**config.mk**
```make
export PLATFORM = ihp-sg13g2
export DESIGN_NAME = retire_commit_flat
export DESIGN_NICKNAME = d
export VERILOG_FILES = /design/src/rtl/retire_commit_if.sv /design/src/rtl/retire_commit.sv /design/src/flat_wrapper.sv
export SDC_FILE = /design/constraint.sdc
export NUM_CORES = 1
export LEC_CHECK = 0
export BUFFER_PORTS_ARGS = -buffer_cell sg13g2_buf_2
export CAP_MARGIN = 20
export CORE_UTILIZATION = 50
export DETAILED_ROUTE_END_ITERATION = 16
export PLACE_DENSITY = 0.86
export SYNTH_ARGS = -nofsm -noshare
export SYNTH_HDL_FRONTEND = slang
export SYNTH_SLANG_ARGS = --single-unit
```
**constraint.sdc**
```tcl
create_clock -name i_clk -period 1.2 [get_ports i_clk]
set_input_delay 0.12 -clock i_clk [delete_from_list [all_inputs] [get_ports i_clk]]
set_output_delay 0.12 -clock i_clk [all_outputs]
set_load 0.03 [all_outputs]
```
**src/rtl/retire_commit_if.sv**
```systemverilog
// Retire-stage bundle: two retiring ROB slots, register-file and free-list
// write-backs, store write request channel, and status outputs.
interface retire_commit_if #(
    parameter int unsigned DATA_W = 32,
    parameter int unsigned PREG_W = 6
);
    logic              in1_valid;
    logic [DATA_W-1:0] in1_pc;
    logic [PREG_W-1:0] in1_rd;
    logic [PREG_W-1:0] in1_rd_old;
    logic [DATA_W-1:0] in1_result;
    logic [DATA_W-1:0] in1_mem_data;
    logic              in1_regwrite;
    logic              in1_memwrite;

    logic              in2_valid;
    logic [DATA_W-1:0] in2_pc;
    logic [PREG_W-1:0] in2_rd;
    logic [PREG_W-1:0] in2_rd_old;
    logic [DATA_W-1:0] in2_result;
    logic [DATA_W-1:0] in2_mem_data;
    logic              in2_regwrite;
    logic              in2_memwrite;

    logic              rf1_we;
    logic [PREG_W-1:0] rf1_waddr;
    logic [DATA_W-1:0] rf1_wdata;
    logic              rf2_we;
    logic [PREG_W-1:0] rf2_waddr;
    logic [DATA_W-1:0] rf2_wdata;

    logic              free1_valid;
    logic [PREG_W-1:0] free1_reg;
    logic              free2_valid;
    logic [PREG_W-1:0] free2_reg;

    logic              mem_wvalid;
    logic [DATA_W-1:0] mem_waddr;
    logic [DATA_W-1:0] mem_wdata;
    logic              mem_wready;

    logic [1:0]        retire_count;
    logic              sb_overflow;

    modport master (
        output in1_valid, in1_pc, in1_rd, in1_rd_old, in1_result, in1_mem_data,
               in1_regwrite, in1_memwrite,
               in2_valid, in2_pc, in2_rd, in2_rd_old, in2_result, in2_mem_data,
               in2_regwrite, in2_memwrite,
               mem_wready,
        input  rf1_we, rf1_waddr, rf1_wdata, rf2_we, rf2_waddr, rf2_wdata,
               free1_valid, free1_reg, free2_valid, free2_reg,
               mem_wvalid, mem_waddr, mem_wdata, retire_count, sb_overflow
    );

    modport slave (
        input  in1_valid, in1_pc, in1_rd, in1_rd_old, in1_result, in1_mem_data,
               in1_regwrite, in1_memwrite,
               in2_valid, in2_pc, in2_rd, in2_rd_old, in2_result, in2_mem_data,
               in2_regwrite, in2_memwrite,
               mem_wready,
        output rf1_we, rf1_waddr, rf1_wdata, rf2_we, rf2_waddr, rf2_wdata,
               free1_valid, free1_reg, free2_valid, free2_reg,
               mem_wvalid, mem_waddr, mem_wdata, retire_count, sb_overflow
    );
endinterface

```
**src/rtl/retire_commit.sv**
```systemverilog
// Dual-slot retire/commit: register write-back, old-preg release and an in-order store buffer.
// Define RETIRE_PERF_EN to add the perf_retired / perf_sb_stall counters.
module retire_commit #(
    parameter int unsigned DATA_W   = 32,
    parameter int unsigned PREG_W   = 6,
    parameter int unsigned SB_DEPTH = 4
) (
    input  logic             i_clk,
    input  logic             i_reset_n,
    retire_commit_if.slave   bus
`ifdef RETIRE_PERF_EN
    ,
    output logic [31:0]      o_perf_retired,
    output logic [31:0]      o_perf_sb_stall
`endif
);
    localparam int unsigned PTR_W = $clog2(SB_DEPTH);
    localparam int unsigned CNT_W = $clog2(SB_DEPTH + 1);

    logic [DATA_W-1:0] r_sb_addr [SB_DEPTH];
    logic [DATA_W-1:0] r_sb_data [SB_DEPTH];
    logic [PTR_W-1:0]  r_rd_ptr;
    logic [PTR_W-1:0]  r_wr_ptr;
    logic [CNT_W-1:0]  r_count;

    logic              r_rf1_we;
    logic [PREG_W-1:0] r_rf1_waddr;
    logic [DATA_W-1:0] r_rf1_wdata;
    logic              r_rf2_we;
    logic [PREG_W-1:0] r_rf2_waddr;
    logic [DATA_W-1:0] r_rf2_wdata;
    logic              r_free1_valid;
    logic [PREG_W-1:0] r_free1_reg;
    logic              r_free2_valid;
    logic [PREG_W-1:0] r_free2_reg;
    logic [1:0]        r_retire_count;
    logic              r_sb_overflow;

    logic              w_acc1, w_acc2;
    logic              w_deq;
    logic [CNT_W-1:0]  w_space;
    logic              w_st1, w_st2;
    logic              w_ok1, w_ok2;
    logic              w_drop;
    logic [PTR_W-1:0]  w_wr_ptr2;
    logic [CNT_W-1:0]  w_count_nxt;
    logic              w_conflict;
    logic              w_rf1_we, w_rf2_we;
    logic              w_free1, w_free2;
    logic [1:0]        w_retire;
    logic              w_unused_pc;

    assign w_unused_pc = ^{bus.in1_pc, bus.in2_pc};

    always_comb begin
        w_acc1      = bus.in1_valid;
        w_acc2      = bus.in1_valid & bus.in2_valid;
        w_deq       = (r_count != '0) & bus.mem_wready;
        // A slot freed by this cycle's dequeue is reusable by this cycle's enqueue.
        w_space     = CNT_W'(SB_DEPTH) - r_count + CNT_W'(w_deq);
        w_st1       = w_acc1 & bus.in1_memwrite;
        w_st2       = w_acc2 & bus.in2_memwrite;
        w_ok1       = w_st1 & (w_space != '0);
        w_ok2       = w_st2 & (w_space > CNT_W'(w_ok1));
        w_drop      = (w_st1 & ~w_ok1) | (w_st2 & ~w_ok2);
        w_wr_ptr2   = r_wr_ptr + PTR_W'(w_ok1);
        w_count_nxt = r_count + CNT_W'(w_ok1) + CNT_W'(w_ok2) - CNT_W'(w_deq);
        w_conflict  = w_acc2 & bus.in1_regwrite & bus.in2_regwrite
                      & (bus.in1_rd == bus.in2_rd);
        w_rf1_we    = w_acc1 & bus.in1_regwrite & ~w_conflict;
        w_rf2_we    = w_acc2 & bus.in2_regwrite;
        w_free1     = w_acc1 & bus.in1_regwrite & (bus.in1_rd_old != '0);
        w_free2     = w_acc2 & bus.in2_regwrite & (bus.in2_rd_old != '0);
        w_retire    = {1'b0, w_acc1} + {1'b0, w_acc2};
    end

    // Storage needs no reset: validity is tracked entirely by r_count.
    always_ff @(posedge i_clk) begin
        if (w_ok1) begin
            r_sb_addr[r_wr_ptr] <= bus.in1_result;
            r_sb_data[r_wr_ptr] <= bus.in1_mem_data;
        end
        if (w_ok2) begin
            r_sb_addr[w_wr_ptr2] <= bus.in2_result;
            r_sb_data[w_wr_ptr2] <= bus.in2_mem_data;
        end
    end

    always_ff @(posedge i_clk) begin
        if (!i_reset_n) begin
            r_rd_ptr       <= '0;
            r_wr_ptr       <= '0;
            r_count        <= '0;
            r_rf1_we       <= 1'b0;
            r_rf1_waddr    <= '0;
            r_rf1_wdata    <= '0;
            r_rf2_we       <= 1'b0;
            r_rf2_waddr    <= '0;
            r_rf2_wdata    <= '0;
            r_free1_valid  <= 1'b0;
            r_free1_reg    <= '0;
            r_free2_valid  <= 1'b0;
            r_free2_reg    <= '0;
            r_retire_count <= 2'd0;
            r_sb_overflow  <= 1'b0;
        end else begin
            r_rd_ptr       <= r_rd_ptr + PTR_W'(w_deq);
            r_wr_ptr       <= r_wr_ptr + PTR_W'(w_ok1) + PTR_W'(w_ok2);
            r_count        <= w_count_nxt;
            r_rf1_we       <= w_rf1_we;
            r_rf1_waddr    <= bus.in1_rd;
            r_rf1_wdata    <= bus.in1_result;
            r_rf2_we       <= w_rf2_we;
            r_rf2_waddr    <= bus.in2_rd;
            r_rf2_wdata    <= bus.in2_result;
            r_free1_valid  <= w_free1;
            r_free1_reg    <= bus.in1_rd_old;
            r_free2_valid  <= w_free2;
            r_free2_reg    <= bus.in2_rd_old;
            r_retire_count <= w_retire;
            r_sb_overflow  <= r_sb_overflow | w_drop;
        end
    end

    assign bus.rf1_we       = r_rf1_we;
    assign bus.rf1_waddr    = r_rf1_waddr;
    assign bus.rf1_wdata    = r_rf1_wdata;
    assign bus.rf2_we       = r_rf2_we;
    assign bus.rf2_waddr    = r_rf2_waddr;
    assign bus.rf2_wdata    = r_rf2_wdata;
    assign bus.free1_valid  = r_free1_valid;
    assign bus.free1_reg    = r_free1_reg;
    assign bus.free2_valid  = r_free2_valid;
    assign bus.free2_reg    = r_free2_reg;
    assign bus.mem_wvalid   = (r_count != '0);
    assign bus.mem_waddr    = r_sb_addr[r_rd_ptr];
    assign bus.mem_wdata    = r_sb_data[r_rd_ptr];
    assign bus.retire_count = r_retire_count;
    assign bus.sb_overflow  = r_sb_overflow;

`ifdef RETIRE_PERF_EN
    logic [31:0] r_perf_retired;
    logic [31:0] r_perf_sb_stall;

    always_ff @(posedge i_clk) begin
        if (!i_reset_n) begin
            r_perf_retired  <= '0;
            r_perf_sb_stall <= '0;
        end else begin
            r_perf_retired  <= r_perf_retired + 32'(r_retire_count);
            r_perf_sb_stall <= r_perf_sb_stall
                               + 32'((r_count != '0) & ~bus.mem_wready);
        end
    end

    assign o_perf_retired  = r_perf_retired;
    assign o_perf_sb_stall = r_perf_sb_stall;
`endif
endmodule

```
**src/flat_wrapper.sv**
```systemverilog
// flat-port wrapper written by rule: the top's interface ports become plain ports
module retire_commit_flat 
#(
    parameter int unsigned DATA_W   = 32,
    parameter int unsigned PREG_W   = 6,
    parameter int unsigned SB_DEPTH = 4
)
  (i_clk, i_reset_n, bus_in1_valid, bus_in1_pc, bus_in1_rd, bus_in1_rd_old, bus_in1_result, bus_in1_mem_data, bus_in1_regwrite, bus_in1_memwrite, bus_in2_valid, bus_in2_pc, bus_in2_rd, bus_in2_rd_old, bus_in2_result, bus_in2_mem_data, bus_in2_regwrite, bus_in2_memwrite, bus_mem_wready, bus_rf1_we, bus_rf1_waddr, bus_rf1_wdata, bus_rf2_we, bus_rf2_waddr, bus_rf2_wdata, bus_free1_valid, bus_free1_reg, bus_free2_valid, bus_free2_reg, bus_mem_wvalid, bus_mem_waddr, bus_mem_wdata, bus_retire_count, bus_sb_overflow);
  retire_commit_if #(.DATA_W(DATA_W), .PREG_W(PREG_W)) bus_i ();
  input  logic i_clk;
  input  logic i_reset_n;
  input wire logic [$bits(bus_i.in1_valid)-1:0] bus_in1_valid;
  input wire logic [$bits(bus_i.in1_pc)-1:0] bus_in1_pc;
  input wire logic [$bits(bus_i.in1_rd)-1:0] bus_in1_rd;
  input wire logic [$bits(bus_i.in1_rd_old)-1:0] bus_in1_rd_old;
  input wire logic [$bits(bus_i.in1_result)-1:0] bus_in1_result;
  input wire logic [$bits(bus_i.in1_mem_data)-1:0] bus_in1_mem_data;
  input wire logic [$bits(bus_i.in1_regwrite)-1:0] bus_in1_regwrite;
  input wire logic [$bits(bus_i.in1_memwrite)-1:0] bus_in1_memwrite;
  input wire logic [$bits(bus_i.in2_valid)-1:0] bus_in2_valid;
  input wire logic [$bits(bus_i.in2_pc)-1:0] bus_in2_pc;
  input wire logic [$bits(bus_i.in2_rd)-1:0] bus_in2_rd;
  input wire logic [$bits(bus_i.in2_rd_old)-1:0] bus_in2_rd_old;
  input wire logic [$bits(bus_i.in2_result)-1:0] bus_in2_result;
  input wire logic [$bits(bus_i.in2_mem_data)-1:0] bus_in2_mem_data;
  input wire logic [$bits(bus_i.in2_regwrite)-1:0] bus_in2_regwrite;
  input wire logic [$bits(bus_i.in2_memwrite)-1:0] bus_in2_memwrite;
  input wire logic [$bits(bus_i.mem_wready)-1:0] bus_mem_wready;
  output wire logic [$bits(bus_i.rf1_we)-1:0] bus_rf1_we;
  output wire logic [$bits(bus_i.rf1_waddr)-1:0] bus_rf1_waddr;
  output wire logic [$bits(bus_i.rf1_wdata)-1:0] bus_rf1_wdata;
  output wire logic [$bits(bus_i.rf2_we)-1:0] bus_rf2_we;
  output wire logic [$bits(bus_i.rf2_waddr)-1:0] bus_rf2_waddr;
  output wire logic [$bits(bus_i.rf2_wdata)-1:0] bus_rf2_wdata;
  output wire logic [$bits(bus_i.free1_valid)-1:0] bus_free1_valid;
  output wire logic [$bits(bus_i.free1_reg)-1:0] bus_free1_reg;
  output wire logic [$bits(bus_i.free2_valid)-1:0] bus_free2_valid;
  output wire logic [$bits(bus_i.free2_reg)-1:0] bus_free2_reg;
  output wire logic [$bits(bus_i.mem_wvalid)-1:0] bus_mem_wvalid;
  output wire logic [$bits(bus_i.mem_waddr)-1:0] bus_mem_waddr;
  output wire logic [$bits(bus_i.mem_wdata)-1:0] bus_mem_wdata;
  output wire logic [$bits(bus_i.retire_count)-1:0] bus_retire_count;
  output wire logic [$bits(bus_i.sb_overflow)-1:0] bus_sb_overflow;
  assign bus_i.in1_valid = bus_in1_valid;
  assign bus_i.in1_pc = bus_in1_pc;
  assign bus_i.in1_rd = bus_in1_rd;
  assign bus_i.in1_rd_old = bus_in1_rd_old;
  assign bus_i.in1_result = bus_in1_result;
  assign bus_i.in1_mem_data = bus_in1_mem_data;
  assign bus_i.in1_regwrite = bus_in1_regwrite;
  assign bus_i.in1_memwrite = bus_in1_memwrite;
  assign bus_i.in2_valid = bus_in2_valid;
  assign bus_i.in2_pc = bus_in2_pc;
  assign bus_i.in2_rd = bus_in2_rd;
  assign bus_i.in2_rd_old = bus_in2_rd_old;
  assign bus_i.in2_result = bus_in2_result;
  assign bus_i.in2_mem_data = bus_in2_mem_data;
  assign bus_i.in2_regwrite = bus_in2_regwrite;
  assign bus_i.in2_memwrite = bus_in2_memwrite;
  assign bus_i.mem_wready = bus_mem_wready;
  assign bus_rf1_we = bus_i.rf1_we;
  assign bus_rf1_waddr = bus_i.rf1_waddr;
  assign bus_rf1_wdata = bus_i.rf1_wdata;
  assign bus_rf2_we = bus_i.rf2_we;
  assign bus_rf2_waddr = bus_i.rf2_waddr;
  assign bus_rf2_wdata = bus_i.rf2_wdata;
  assign bus_free1_valid = bus_i.free1_valid;
  assign bus_free1_reg = bus_i.free1_reg;
  assign bus_free2_valid = bus_i.free2_valid;
  assign bus_free2_reg = bus_i.free2_reg;
  assign bus_mem_wvalid = bus_i.mem_wvalid;
  assign bus_mem_waddr = bus_i.mem_waddr;
  assign bus_mem_wdata = bus_i.mem_wdata;
  assign bus_retire_count = bus_i.retire_count;
  assign bus_sb_overflow = bus_i.sb_overflow;
  retire_commit #(.DATA_W(DATA_W), .PREG_W(PREG_W), .SB_DEPTH(SB_DEPTH)) u_core (.i_clk(i_clk), .i_reset_n(i_reset_n), .bus(bus_i));
endmodule
```
Yosys cells after proc, flatten, opt, wreduce, memory -nomap -nowiden:

Memory sizes are Yosys's and may differ from the RTL's. A register that Yosys moved wholly into a read port is not among the register bits.
Index checks and enable logic that the tools add are counted.

* $add $sub $neg: 9
* $lt $le $gt $ge: 1
* equality and inequality tests: 1
* muxes and demuxes: 6
* bitwise operators: 21
* reduce and logical (&&, ||, !) cells: 4

Operators with widths (number)
* $and 1x1->1: 16
* $reduce_bool 6->1: 2
* $add 3x1->3: 3
* $add 2x1->2: 3
* $eq 6x6->1: 1
* $reduce_bool 3->1: 2
* $mux 1: 4
* $mux 2: 2
* $gt 3x1->1: 1
* $not 1->1: 3
* $sub 3x1->3: 1
* $sub 3x3->3 const A: 1
* $add 1x1->2: 1
* $or 1x1->1: 2

* flip-flop bits (word level): 102
* memory bits (writable): 256
* input bits: 225
* output and inout port bits: 160
* word-level logic and storage cells: 59
* memories kept: 2

Memory list
* u_core.r_sb_addr: depth 4, bits a word 32, read ports 1, clocked after Yosys merged registers in 1, wr ports 2, RTL line retire_commit.sv:20 `logic [DATA_W-1:0] r_sb_addr [SB_DEPTH];`
* u_core.r_sb_data: depth 4, bits a word 32, read ports 1, clocked after Yosys merged registers in 1, wr ports 2, RTL line retire_commit.sv:21 `logic [DATA_W-1:0] r_sb_data [SB_DEPTH];`

Longest topological paths before layout:

Gate-level depths: netlist of run 1.

* depth after elaboration: 11
* depth in mapped cells: 11
* depth with buffers taken out: 5

Least setup slack after synthesis of run 1:

OpenSTA, ideal clock, no wires.

* path kind: flip-flop to flip-flop
* start point: reg u_core.r_count[1]
* end point: mem u_core.r_sb_data[1][10]
* library setup time: 126 ps
* arrival: 1184 ps
* data required time: 1074 ps
* slack: -110 ps
* stages on the path, launching flop included: 12
* buffers on the path: 6
* period minus slack after synthesis: 1310 ps
* cells stage by stage: dfrbpq_1 > buf_16 > nor2b_2 > buf_8 > a221oi_1 > buf_4 > o21ai_1 > buf_4 > buf_16 > buf_16 > a21o_1 > o21ai_1

RTL lines
* from (decl): RTL line retire_commit.sv:24 `logic [CNT_W-1:0] r_count;`
* from (signal assigned): RTL line retire_commit.sv:109 `r_count <= w_count_nxt;`
* to (decl): RTL line retire_commit.sv:21

==> results of run 1 <==
## worst paths after layout
| kind | slack (ns) | endpoint |
|---|---|---|
| max | -0.28 | u_core.r_sb_addr[1][25]$_DFFE_PP_ |
| min | 0.03 | u_core.r_sb_data[3][22]$_DFFE_PP_ |
| max reg2reg | -0.28 | u_core.r_sb_addr[1][25]$_DFFE_PP_ |
| min reg2reg | 0.29 | u_core.r_sb_data[1][14]$_DFFE_PP_ |
## critical path: stages, from the launching register on
cell and delay, ns:
sg13g2_dfrbpq_2 0.20, sg13g2_nor2b_2 0.16, sg13g2_a221oi_1 0.12, sg13g2_buf_2 0.13, sg13g2_o21ai_1 0.15, sg13g2_buf_4 0.19, sg13g2_buf_8 0.10, sg13g2_buf_1 0.11
sg13g2_nand2_1 0.11, sg13g2_o21ai_1 0.07
## power groups by stage
stage | clock (mW) | combinational, mW | sequential [mW]
global route | 10.5 | 9.53 | 22.0
finish | 10.0 | 9.02 | 21.8
detailed placement | 0 | 7.29 | 21.8
global placement | 0 | 7.07 | 21.6
floorplan | 0 | 5.12 | 21.4
CTS | 9.93 | 8.64 | 21.7
## layer usage
layer   global-route usage  wire length, um  vias to the layer above
Metal1                   -                -                     8571
Metal2               0.390            51900                     9014
Metal3               0.196            39100                     1577
Metal4              0.0296            12200                       22
Metal5                   0              101                        -
## synth_stat cells, drive strengths merged (2+ instances only)
cell,number,area [sq um]
mux2,2,38.1
buf,214,3310
a221oi,4,58.1
inv,6,32.7
and2,93,844
nand3,263,2390
o21ai,199,1810
a22oi,6,65.1
mux4,64,2440
nor2,81,595
xnor2,4,58.1
and3,3,38.1
a21oi,80,737
dfrbpq,358,17500
nor4,3,32.7
xor2,8,116
nand2,263,1910
nor2b,4,43.5
or2,3,27.2
a21o,193,2450
nor3,5,45.4
## through the flow
step | setup slack [ns] | hold slack (ns)
5_1_grt | -0.392 | 0.00301
2_1_floorplan | -0.0895 | 0.207
3_5_place_dp | -0.315 | 0.278
3_3_place_gp | -0.218 | 0.271
6_report | -0.283 | 0.0318
4_1_cts | -0.170 | 0.00179
## logic make-up (layout without fill, tap and decap cells)
kind of cell	count (synthesis)	count (layout)	synth area share
multiplexers	66	66	0.0715
flip-flops	358	358	0.507
AO/OA/AOI/OAI	482	482	0.148
other	1	358	0.000210
AND/OR/NAND/NOR	722	722	0.172
buffers and inverters	220	914	0.0964
XOR/XNOR	12	12	0.00503
## layout make-up
class                           instances  area share
Sequential cell                       358       0.357
Clock inverter                          1    0.000148
Inverter                                6    0.000664
Timing Repair Buffer                  850       0.257
Multi-Input combinational cell       1282       0.284
Clock buffer                           57      0.0486
Tie cell                              358      0.0528
## repair_timing
action | in CTS | in global routing
setup buffers | 33 | 6
hold buffers | 139 | 3
gates resized for setup | 282 | 20
gates cloned | 0 | 0
setup endpoints to repair | 322 | 324
endpoints found under the hold margin | 174 | 3
pin swaps | 121 | 17
==> summary by stage, run 1 <==
Run status
The run finished, with violations left. The final reports fail on setup timing.

Setup path
The startpoint of the most critical setup path is u_core.r_count[0]$_SDFF_PN0_. The startpoint identified for the worst register-to-register timing path is u_core.r_count[0]$_SDFF_PN0_. STA puts the critical path data required time at 1.39 ns.

The critical setup path kind is reg2reg. Measured in cells, the most critical reg-to-reg path has a length of 9. STA classifies the critical path startpoint as a flop.

The data arrival time of the critical path is 1.68 ns. Along the worst path, the maximum fanout reaches 8. The endpoint kind of the worst setup timing path is a flop.

Route
The ratio of routed vias to standard cells is 6.59. The wire length reported by the detailed router is 103000 um. The detail-routed net length per standard cell is 35.4 um.

The first detailed-routing pass took 5 iterations. The final antenna-violating net count is 0. Detailed routing inserted a total of 19200 vias. For this run, design rule violations remaining after detail routing come to 0. The number of DRC markers in iteration 0 is 1988.

STA
Summed over all failing endpoints, the final setup total negative slack is -57.28 ns. Setup repair after global routing could not meet its margin everywhere. The transition time at the pin with the least slew margin is 0.229 ns. Setup violations remaining at the end of the flow were counted as 323. The remaining max-slew budget at the tightest pin is 0.909. The max-fanout violation count is 0.

The worst path in the final design needs a cycle of 1.48 ns, including I/O delays and setup. The count of final hold-check violations is 0. The final worst setup slack is -0.283 ns. Static timing analysis puts the maximum clock frequency at 674 MHz.

The count of pins over their slew limit came to 0. Across the routed clock network, the largest skew measured is 0.0104 ns. The fraction of the cycle the final worst path needs is 1.24.

Power
The total power divided by cell area is 832 nW/um^2. The internal power of the cells totals 31.5 mW. Of the total power, combinational logic draws 0.221.

Of the total power, the clock network draws 0.245. Summed over all nets, the switching power comes to 9.39 mW. Of the total power, the share spent switching nets is 0.230. The overall power after layout is 40.9 mW. The share of total power dissipated in sequential elements is 0.534. The static leakage power is 1740 nW.

The largest voltage drop on the vdd net is 0.0149 V.

Final layout
The area of combinational cells with multiple inputs is 14000 sq um. The finished layout holds 2912 standard cells, fillers aside. The fill cell instance count of the final layout is 2613.

The leading cell type in the layout, fill and taps excluded is sg13g2_tiehi. The layout-stage area growth over the synthesis result is 42.0%. The fraction of layout instances using a drive strength above 1 is 0.243.

The top cell types in the final layout, fill and taps aside, are sg13g2_tiehi (358), sg13g2_dfrbpq_1 (353), sg13g2_buf_2 (318). The combined flip-flop and latch cell area is 17500 sq um. The number of antenna diodes in the final layout is 0.

The final core utilization is 0.718. The final layout net count is 3135. In the final layout, the registers with the most flip-flops are u_core.r_sb_addr: 128 flops, u_core.r_sb_data: 128 flops.

The post-layout instance area is 49200 sq um.

Floorplan
The initial cell density of the core is 0.506. The number of tap instances is 0. The die area is 88900 sq um.

The die span in y is 298 um. The floorplan has 69 rows. The region available for standard cell placement spans 68500 sq um. The die outline width is 298 um.

The top-level I/O count is 385.

GRT
The via count of the first global-routing pass is 18700. The largest net degree at the start of global routing is 9. The global route total overflow is 0. The number of antenna violations at the first check in global routing is 0. The first global-routing pass estimated 152000 um of wire. The global-route usage over all layers is 0.148.

Placed design
Summed over all nets, the half-perimeter wirelength after detailed placement is 65100 um. At the end of routability-driven placement, the weighted congestion stood at 0.549. The port buffer count is 320. The placed cell count is 2676. In this run the cell area measured after placement is 41600 sq um.

Worst hold path
The classification of the worst-slack hold path is in2reg. The number of cells on the worst hold path is 3. The startpoint of the lowest-slack hold path is bus_in2_mem_data[22].

Logic synthesis
The mean cell area of the mapped netlist is 18.6 sq um. The sequential-to-total area share from yosys stat is 0.507. The warning count from the yosys run is 1. The main flop type after synthesis is sg13g2_dfrbpq_1.

Synthesis instantiated 34 different standard cells from the library. The number of storage elements in the synthesis netlist is 358. The number of standard cells after synthesis is 1861. The synthesized netlist occupies a cell area of 34600 sq um.

Clock tree
The root buffer cell is sg13g2_buf_8. The sink count of the clock tree is 358. In this run, CTS created clock tree buffers numbering 54. TritonCTS built the clock tree.

The insertion delay of the later-clocked pin in the worst-skew pair is 0.34 ns. After clock tree synthesis, the clock-pin slew on the worst setup and hold paths is 0.03 ns. The H-tree generated during clock tree synthesis spans 3 levels. No sink is reached through more buffers than the 3 on the longest clock path.

Run
Max-cap violations in this run came to 0.
(Power assumes the default switching activity.)
==> run 2: changes to the inputs <==
--- a/config.mk
+++ b/config.mk
@@ -9,7 +9,7 @@
 export CAP_MARGIN = 20
 export CORE_UTILIZATION = 50
 export DETAILED_ROUTE_END_ITERATION = 16
-export PLACE_DENSITY = 0.86
+export PLACE_DENSITY = 0.82
 export SYNTH_ARGS = -nofsm -noshare
 export SYNTH_HDL_FRONTEND = slang
 export SYNTH_SLANG_ARGS = --single-unit
==> constraint.sdc (replaced) <==
create_clock -name i_clk -period 1.2 [get_ports i_clk]
set_input_delay 0.12 -clock i_clk [delete_from_list [all_inputs] [get_ports i_clk]]
set_output_delay 0.12 -clock i_clk [all_outputs]
set_load 0.05 [all_outputs]
==> run 2 against run 1 <==
Against the previous run:
- the run still ends with setup timing unresolved
- worst hold slack better by 0.0076 ns
- clock power hardly changed
- clock-buffer cell count stayed put
- clock skew is 0.0046 ns higher
- sequential power hardly changed
- via count is 4.3% higher
- flip-flop and latch count stayed put
- critical endpoint is now u_core.r_sb_addr[1][14]$_DFFE_PP_
- largest power group unchanged
- highest routed layer unchanged
==> summary by stage, run 2 (synthesis gave the netlist of run 1 again) <==
Setup path
Along the worst path, the maximum fanout reaches 8. The critical path goes through nor2b_2 -> a221oi_1 -> buf_1 -> mux2_2 -> buf_8 -> buf_16 -> buf_8 -> a21o_1 -> o21ai_1. STA classifies the critical path startpoint as a flop. The most numerous cell type found on the critical path is sg13g2_buf_8. The critical setup path kind is reg2reg. The endpoint kind of the worst setup timing path is a flop. The cell class contributing the biggest share of worst-path delay is compound AO/OA/AOI/OAI gates.

The slowest stage of the critical path is the sg13g2_dfrbpq_2 cell. In this design, the stage delay of the slowest critical-path cell is 0.21 ns. The required arrival time at the worst endpoint is 1.38 ns. At the worst endpoint, the arrival time is 1.75 ns. The count of buffering cells on the critical path with inverters included is 4.

Power
The largest voltage drop on the vdd net is 0.0350 V. The total power divided by cell area is 822 nW/um^2. The overall power after layout is 43.3 mW. The analysis attributes to cell leakage a power of 1660 nW.

Placed design
In this run, placement finished with an instance count of 2678. Input and output buffers added on the ports amount to 320. Once placement finished, the instance area stood at 41600 sq um. Detailed placement ended at an HPWL of 66300 um.

Routability-driven placement finished with a final weighted congestion of 0.553.

GRT
The global-route usage over all layers is 0.150. The via count of the first global-routing pass is 18800. The global-route wire length before repair is 153000 um. The largest net degree at the start of global routing is 9. The total overflow left after global routing is 0.

The number of antenna violations at the first check in global routing is 0.

STA
The fraction of the cycle the final worst path needs is 1.31. The count of pins over their slew limit is 0. At the pin with the least slew margin, the transition time is 0.241 ns. The number of failing setup endpoints in the final timing report is 321. Subtracting the final worst setup slack from the clock period gives 1.57 ns. The final worst setup slack is -0.368 ns.

The maximum clock frequency is 638 MHz. The max-fanout violation count is 0. The tightest hold path in the finished design has a slack of 0.0393 ns. The count of final hold-check violations is 0. The remaining max-slew budget at the tightest pin is 0.904. The post-route clock skew is 0.0151 ns. Setup repair after global routing could not meet its margin everywhere.

Final layout
The number of antenna diodes in the final layout is 0. The final cell count without fillers is 2948. The post-layout instance area is 52700 sq um. The library cell used most frequently in the layout, excluding fill and tap cells, is sg13g2_tiehi.

The largest registers in the layout are u_core.r_sb_addr: 128 flops, u_core.r_sb_data: 128 flops. The net count of the finished layout is 3171. Fill cells in the final layout number 2196. In the final layout, the share of cells above drive strength 1 is 0.294. Compared with the post-synthesis result, the final layout area differs by 52.2%.

The top cell types in the final layout, fill and taps aside, are sg13g2_tiehi (358), sg13g2_dfrbpq_1 (354), sg13g2_buf_2 (306).

Route
For this block, the via count after detailed routing is 20000. After detailed routing, the Metal4 layer carries 15300 um of wire. The first routing iteration left 2298 violations. The detailed-routed wire length on Metal3 is 41100 um.

The detailed-router iteration count before antenna repair is 5. After detailed routing, the wire length on Metal2 is 57300 um. Dividing the detail-routed wire length by the instance count gives 38.6 um. The final antenna-violating net count is 0. For this run, design rule violations remaining after detail routing come to 0. The top routing layer in use is Metal5. The ratio of routed vias to standard cells is 6.79. The wire length reported by the detailed router is 114000 um.

Floorplan
The floorplan step set the die height to 298 um. The floorplan has 69 rows. The die outline width is 298 um.

The initial cell density of the core is 0.506. The region available for standard cell placement spans 68500 sq um. In this run the count of I/O pins placed on the die edge is 385.

The flow inserted 0 tap cells. The die area is 88900 sq um.

Clock tree
The total CTS buffers is 54. The maximum root-to-sink buffer count is 3. The clock-pin transition on the worst setup and hold timing paths is 0.03 ns. The maximum level of the CTS H-tree is 3. TritonCTS built the clock tree. The root buffer cell is sg13g2_buf_8.

The sink count of the clock tree is 358. The insertion delay of the later-clocked pin in the worst-skew pair is 0.35 ns.

Run status
The flow ran to the end, but the final reports show violations. The final reports fail on setup timing.

Worst hold path
The tightest min-delay check is of the in2reg type.

Run
The max-capacitance violation count is 0.
run 2: final timing paths:
check,from,end,slack [ns],cells past startpoint
max,u_core.r_count[0]$_SDFF_PN0_,u_core.r_sb_addr[1][14]$_DFFE_PP_,-0.37,9
min,bus_in2_mem_data[9],u_core.r_sb_data[3][9]$_DFFE_PP_,0.04,3
max reg2reg,u_core.r_count[0]$_SDFF_PN0_,u_core.r_sb_addr[1][14]$_DFFE_PP_,-0.37,9
min reg2reg,u_core.r_sb_data[1][2]$_DFFE_PP_,u_core.r_sb_data[1][2]$_DFFE_PP_,0.29,2
run 2: final cells by class:
| class | instances | area [sq um] | area share |
|---|---|---|---|
| Timing Repair Buffer | 886 | 15700 | 0.298 |
| Sequential cell | 358 | 17500 | 0.333 |
| Multi-Input combinational cell | 1282 | 14400 | 0.273 |
| Inverter | 6 | 32.7 | 0.000620 |
| Clock inverter | 1 | 7.26 | 0.000138 |
| Tie cell | 358 | 2600 | 0.0493 |
| Clock buffer | 57 | 2390 | 0.0454 |
run 2: stage by stage:
step | utilization | setup TNS (ns) | worst slack, ns
6_report | 0.769 | -59.06 | -0.368
5_1_grt | 0.769 | -79.77 | -0.432
4_1_cts | 0.737 | -34.64 | -0.160
3_3_place_gp | 0.608 | -47.88 | -0.274
2_1_floorplan | - | -16.10 | -0.0895
3_5_place_dp | 0.608 | -57.34 | -0.347
run 2: tightest hold or removal path: stages:
cell            delay, ns
sg13g2_buf_2         0.08
sg13g2_nand3_1       0.05
sg13g2_nand3_1       0.08
run 2: routing by layer:
| layer | track usage | vias up |
|---|---|---|
| Metal4 | 0.0280 | 40 |
| Metal5 | 0 | - |
| Metal1 | - | 8667 |
| Metal3 | 0.199 | 1794 |
| Metal2 | 0.395 | 9513 |
run 2: timing repair:
action                                  in CTS  in global routing
endpoints found under the setup margin     322                323
endpoints found under the hold margin      185                  1
hold buffers                               145                  1
pin swaps                                  225                 67
setup buffers                               42                 35
gates resized for setup                    435                205
run 2: power breakdown:
part           switching [mW]  internal (mW)  total (mW)
sequential               1.42           20.5        21.9
combinational            5.50           5.74        11.2
clock                    3.81           6.34        10.1
total                    10.7           32.6        43.3
==> run 3: changes to the inputs <==
--- a/config.mk
+++ b/config.mk
@@ -10,6 +10,7 @@
 export CORE_UTILIZATION = 50
 export DETAILED_ROUTE_END_ITERATION = 16
 export PLACE_DENSITY = 0.82
+export RECOVER_POWER = 25
 export SYNTH_ARGS = -nofsm -noshare
 export SYNTH_HDL_FRONTEND = slang
 export SYNTH_SLANG_ARGS = --single-unit
==> run 3 against run 2 <==
Against the previous run:
- the run still ends with setup timing unresolved
- clock power is essentially flat
- total power is essentially flat
- flip-flop and latch count is the same
- sequential share of layout area is essentially flat
- clock-buffer cell count is the same
- first-iteration DRC count shrank 3.4%
- core utilization is essentially flat
==> summary by stage, run 3 (synthesis gave the netlist of run 1 again) <==
Run status
The run finished, with violations left. The final reports fail on setup timing.

Clock tree
Clock latency on the worst-skew pair, taken at its later pin, is 0.35 ns. The clock-pin transition on the worst setup and hold timing paths is 0.03 ns. The total CTS buffers is 54. The clock tree from TritonCTS is built.

The root buffer cell is sg13g2_buf_8. The maximum level of the CTS H-tree is 3. The clock passes through at most 3 buffers. The sink count of the clock tree is 358.

Final layout
In the layout the commonest cells are sg13g2_tiehi (358), sg13g2_dfrbpq_1 (354), sg13g2_buf_2 (302). The number of antenna diodes in the final layout is 0. Compared with the post-synthesis result, the final layout area differs by 52.1%. Summing all multi-input logic gate instances after layout gives 14400 sq um. The final layout net count is 3171. Fill cells in the final layout number 2201. The post-layout instance area is 52700 sq um. The combined flip-flop and latch cell area is 17500 sq um. Leaving out fill and tap cells, the most frequent cell in the layout is sg13g2_tiehi.

In the final layout, the registers with the most flip-flops are u_core.r_sb_addr: 128 flops, u_core.r_sb_data: 128 flops. The fraction of layout instances using a drive strength above 1 is 0.292.

Power
The internal cell power is 32.6 mW. The largest voltage drop on the vdd net is 0.0352 V. The register share of total power is 0.506. The static leakage power is 1660 nW. The analysis attributes to net switching a power of 10.7 mW. Of the total power, the clock network draws 0.235. The share of total power dissipated in combinational logic is 0.259. The total power divided by cell area is 823 nW/um^2. Of the total power, the share spent switching nets is 0.248. After layout, the design draws a total of 43.3 mW.

GRT
The via count of the first global-routing pass is 18800. The global route total overflow is 0. The global-route usage over all layers is 0.150.

The first global-routing pass estimated 153000 um of wire. The number of antenna violations at the first check in global routing came to 0. The largest net degree at the start of global routing is 9.

Floorplan
The region available for standard cell placement spans 68500 sq um. The die is 298 um tall. The number of tap instances is 0. The initial cell density of the core is 0.506. The die outline width is 298 um. The number of placement rows is 69.

The die area is 88900 sq um. The top-level I/O count is 385.

Setup path
The instance count on the critical path is 9. The maximum fanout encountered on the critical timing path is 8. The cell count of the worst reg-to-reg path is 9.

The slowest stage of the critical path is the sg13g2_dfrbpq_2 cell. Walking the worst path, the cells encountered are nor2b_2 -> a221oi_1 -> buf_1 -> mux2_2 -> buf_8 -> buf_16 -> buf_8 -> a21o_1 -> o21ai_1. The most frequent cell on the critical path is sg13g2_buf_8. At the worst endpoint, the required time is 1.38 ns. The worst setup path is captured at a flop.

The data arrival time of the critical path is 1.74 ns. For this run, the slowest stage of the critical path takes 0.21 ns. The category of the worst setup path launch point is a flop. The number of buffers and inverters on the critical path is 4. The cell class contributing the biggest share of worst-path delay is compound AO/OA/AOI/OAI gates. The critical setup path kind is reg2reg.

Route
The routed layout has 20000 vias. For this block, wires on Metal2 add up to 57000 um. Summed over all nets, wire length on Metal4 after detailed routing comes to 15600 um. The detailed-routed wire length on Metal3 is 40900 um.

The detail-routed net length per standard cell is 38.5 um. The detailed-router iteration count before antenna repair is 7. The detailed router finished its first iteration with 2221 violations. Summed over all layers, the routed wires come to 114000 um. Using the TritonRoute via totals, the vias-per-cell ratio works out to 6.79. The final antenna-violating net count is 0.

For this run, design rule violations remaining after detail routing come to 0.

STA
Counting I/O delays and the setup requirement, the final critical path takes 1.56 ns. The remaining max-slew budget at the tightest pin is 0.885. The post-route clock skew is 0.0149 ns.

The transition time at the pin with the least slew margin is 0.287 ns. After layout, the worst setup slack is -0.362 ns. Setup repair after global routing could not meet its margin everywhere. The number of failing setup endpoints in the final timing report is 321. The max-fanout violation count was 0. The count of final hold-check violations is 0. In the finished design, the share of the clock period the worst path needs comes to 1.30. The count of pins over their slew limit is 0.

The maximum clock frequency is 640 MHz.

Placed design
The cell area after placement is 41600 sq um. The detailed-placement wirelength estimate is 66300 um. The final RePlAce weighted congestion is 0.553.

The port buffer count is 320.

Worst hold path
The path class of the tightest hold or removal check is in2reg. The worst hold path was traced through 3 stages.

Run
Across the run, the number of max-cap violations was 0.
-- run 3: cell types whose count changed in the layout (fill, tap and decap cells not counted) --
cell          previous run  this run
sg13g2_buf_8           130       129
sg13g2_buf_2           306       302
sg13g2_buf_1           113       118
-- run 3: per-stage QoR --
stage | instances | hold slack [ns] | TNS (ns) | setup WS (ns) | util
5_1_grt | 2948 | 0.00349 | -79.77 | -0.432 | 0.769
3_5_place_dp | 2678 | 0.279 | -57.34 | -0.347 | 0.608
2_1_floorplan | 2218 | 0.207 | -16.10 | -0.0895 | -
6_report | 2948 | 0.0393 | -57.74 | -0.362 | 0.769
3_3_place_gp | 2674 | 0.272 | -47.88 | -0.274 | 0.608
4_1_cts | 2923 | 0.00118 | -34.64 | -0.160 | 0.737
-- run 3: repair_timing --
item / in CTS / in global routing
setup endpoints to repair: 322 / 323
setup buffers: 42 / 35
hold buffers: 145 / 1
gates resized for setup: 435 / 205
cloned: 0 / 0
endpoints found under the hold margin: 185 / 1
pin swaps: 225 / 67
-- run 3: cell type report --
type | count | area share
clock buffer | 57 | 0.0454
clock inverter | 1 | 0.000138
inverter | 6 | 0.000620
multi-input combinational | 1282 | 0.273
sequential | 358 | 0.333
tie | 358 | 0.0493
timing repair buffer | 886 | 0.298
-- run 3: worst paths after layout --
kind              slack, ns                             start                           endpoint
setup / recovery      -0.36      u_core.r_count[0]$_SDFF_PN0_  u_core.r_sb_addr[1][14]$_DFFE_PP_
hold / removal         0.04              bus_in2_mem_data[24]  u_core.r_sb_data[3][24]$_DFFE_PP_
setup reg to reg      -0.36      u_core.r_count[0]$_SDFF_PN0_  u_core.r_sb_addr[1][14]$_DFFE_PP_
hold reg to reg        0.28  u_core.r_sb_data[1][2]$_DFFE_PP_   u_core.r_sb_data[1][2]$_DFFE_PP_
-- run 3: worst min-delay path, delay by kind of cell --
kind | cells | cell delay, ns
simple gates | 2 | 0.13
buf+inv | 1 | 0.08
-- run 3: power groups by stage --
stage                     clock, mW  combinational, mW  sequential, mW
after floorplan                   0               5.69            21.5
after CTS                      9.92               9.95            21.7
after detailed placement          0               8.03            21.8
final                          10.2               11.2            21.9
after global routing           10.5               11.7            22.1
after global placement            0               7.79            21.6
-- run 3: per-layer routing --
metal   global-route usage  share of wire
Metal3               0.199           0.36
Metal5                   0         0.0016
Metal2               0.395           0.50
Metal4              0.0280           0.14
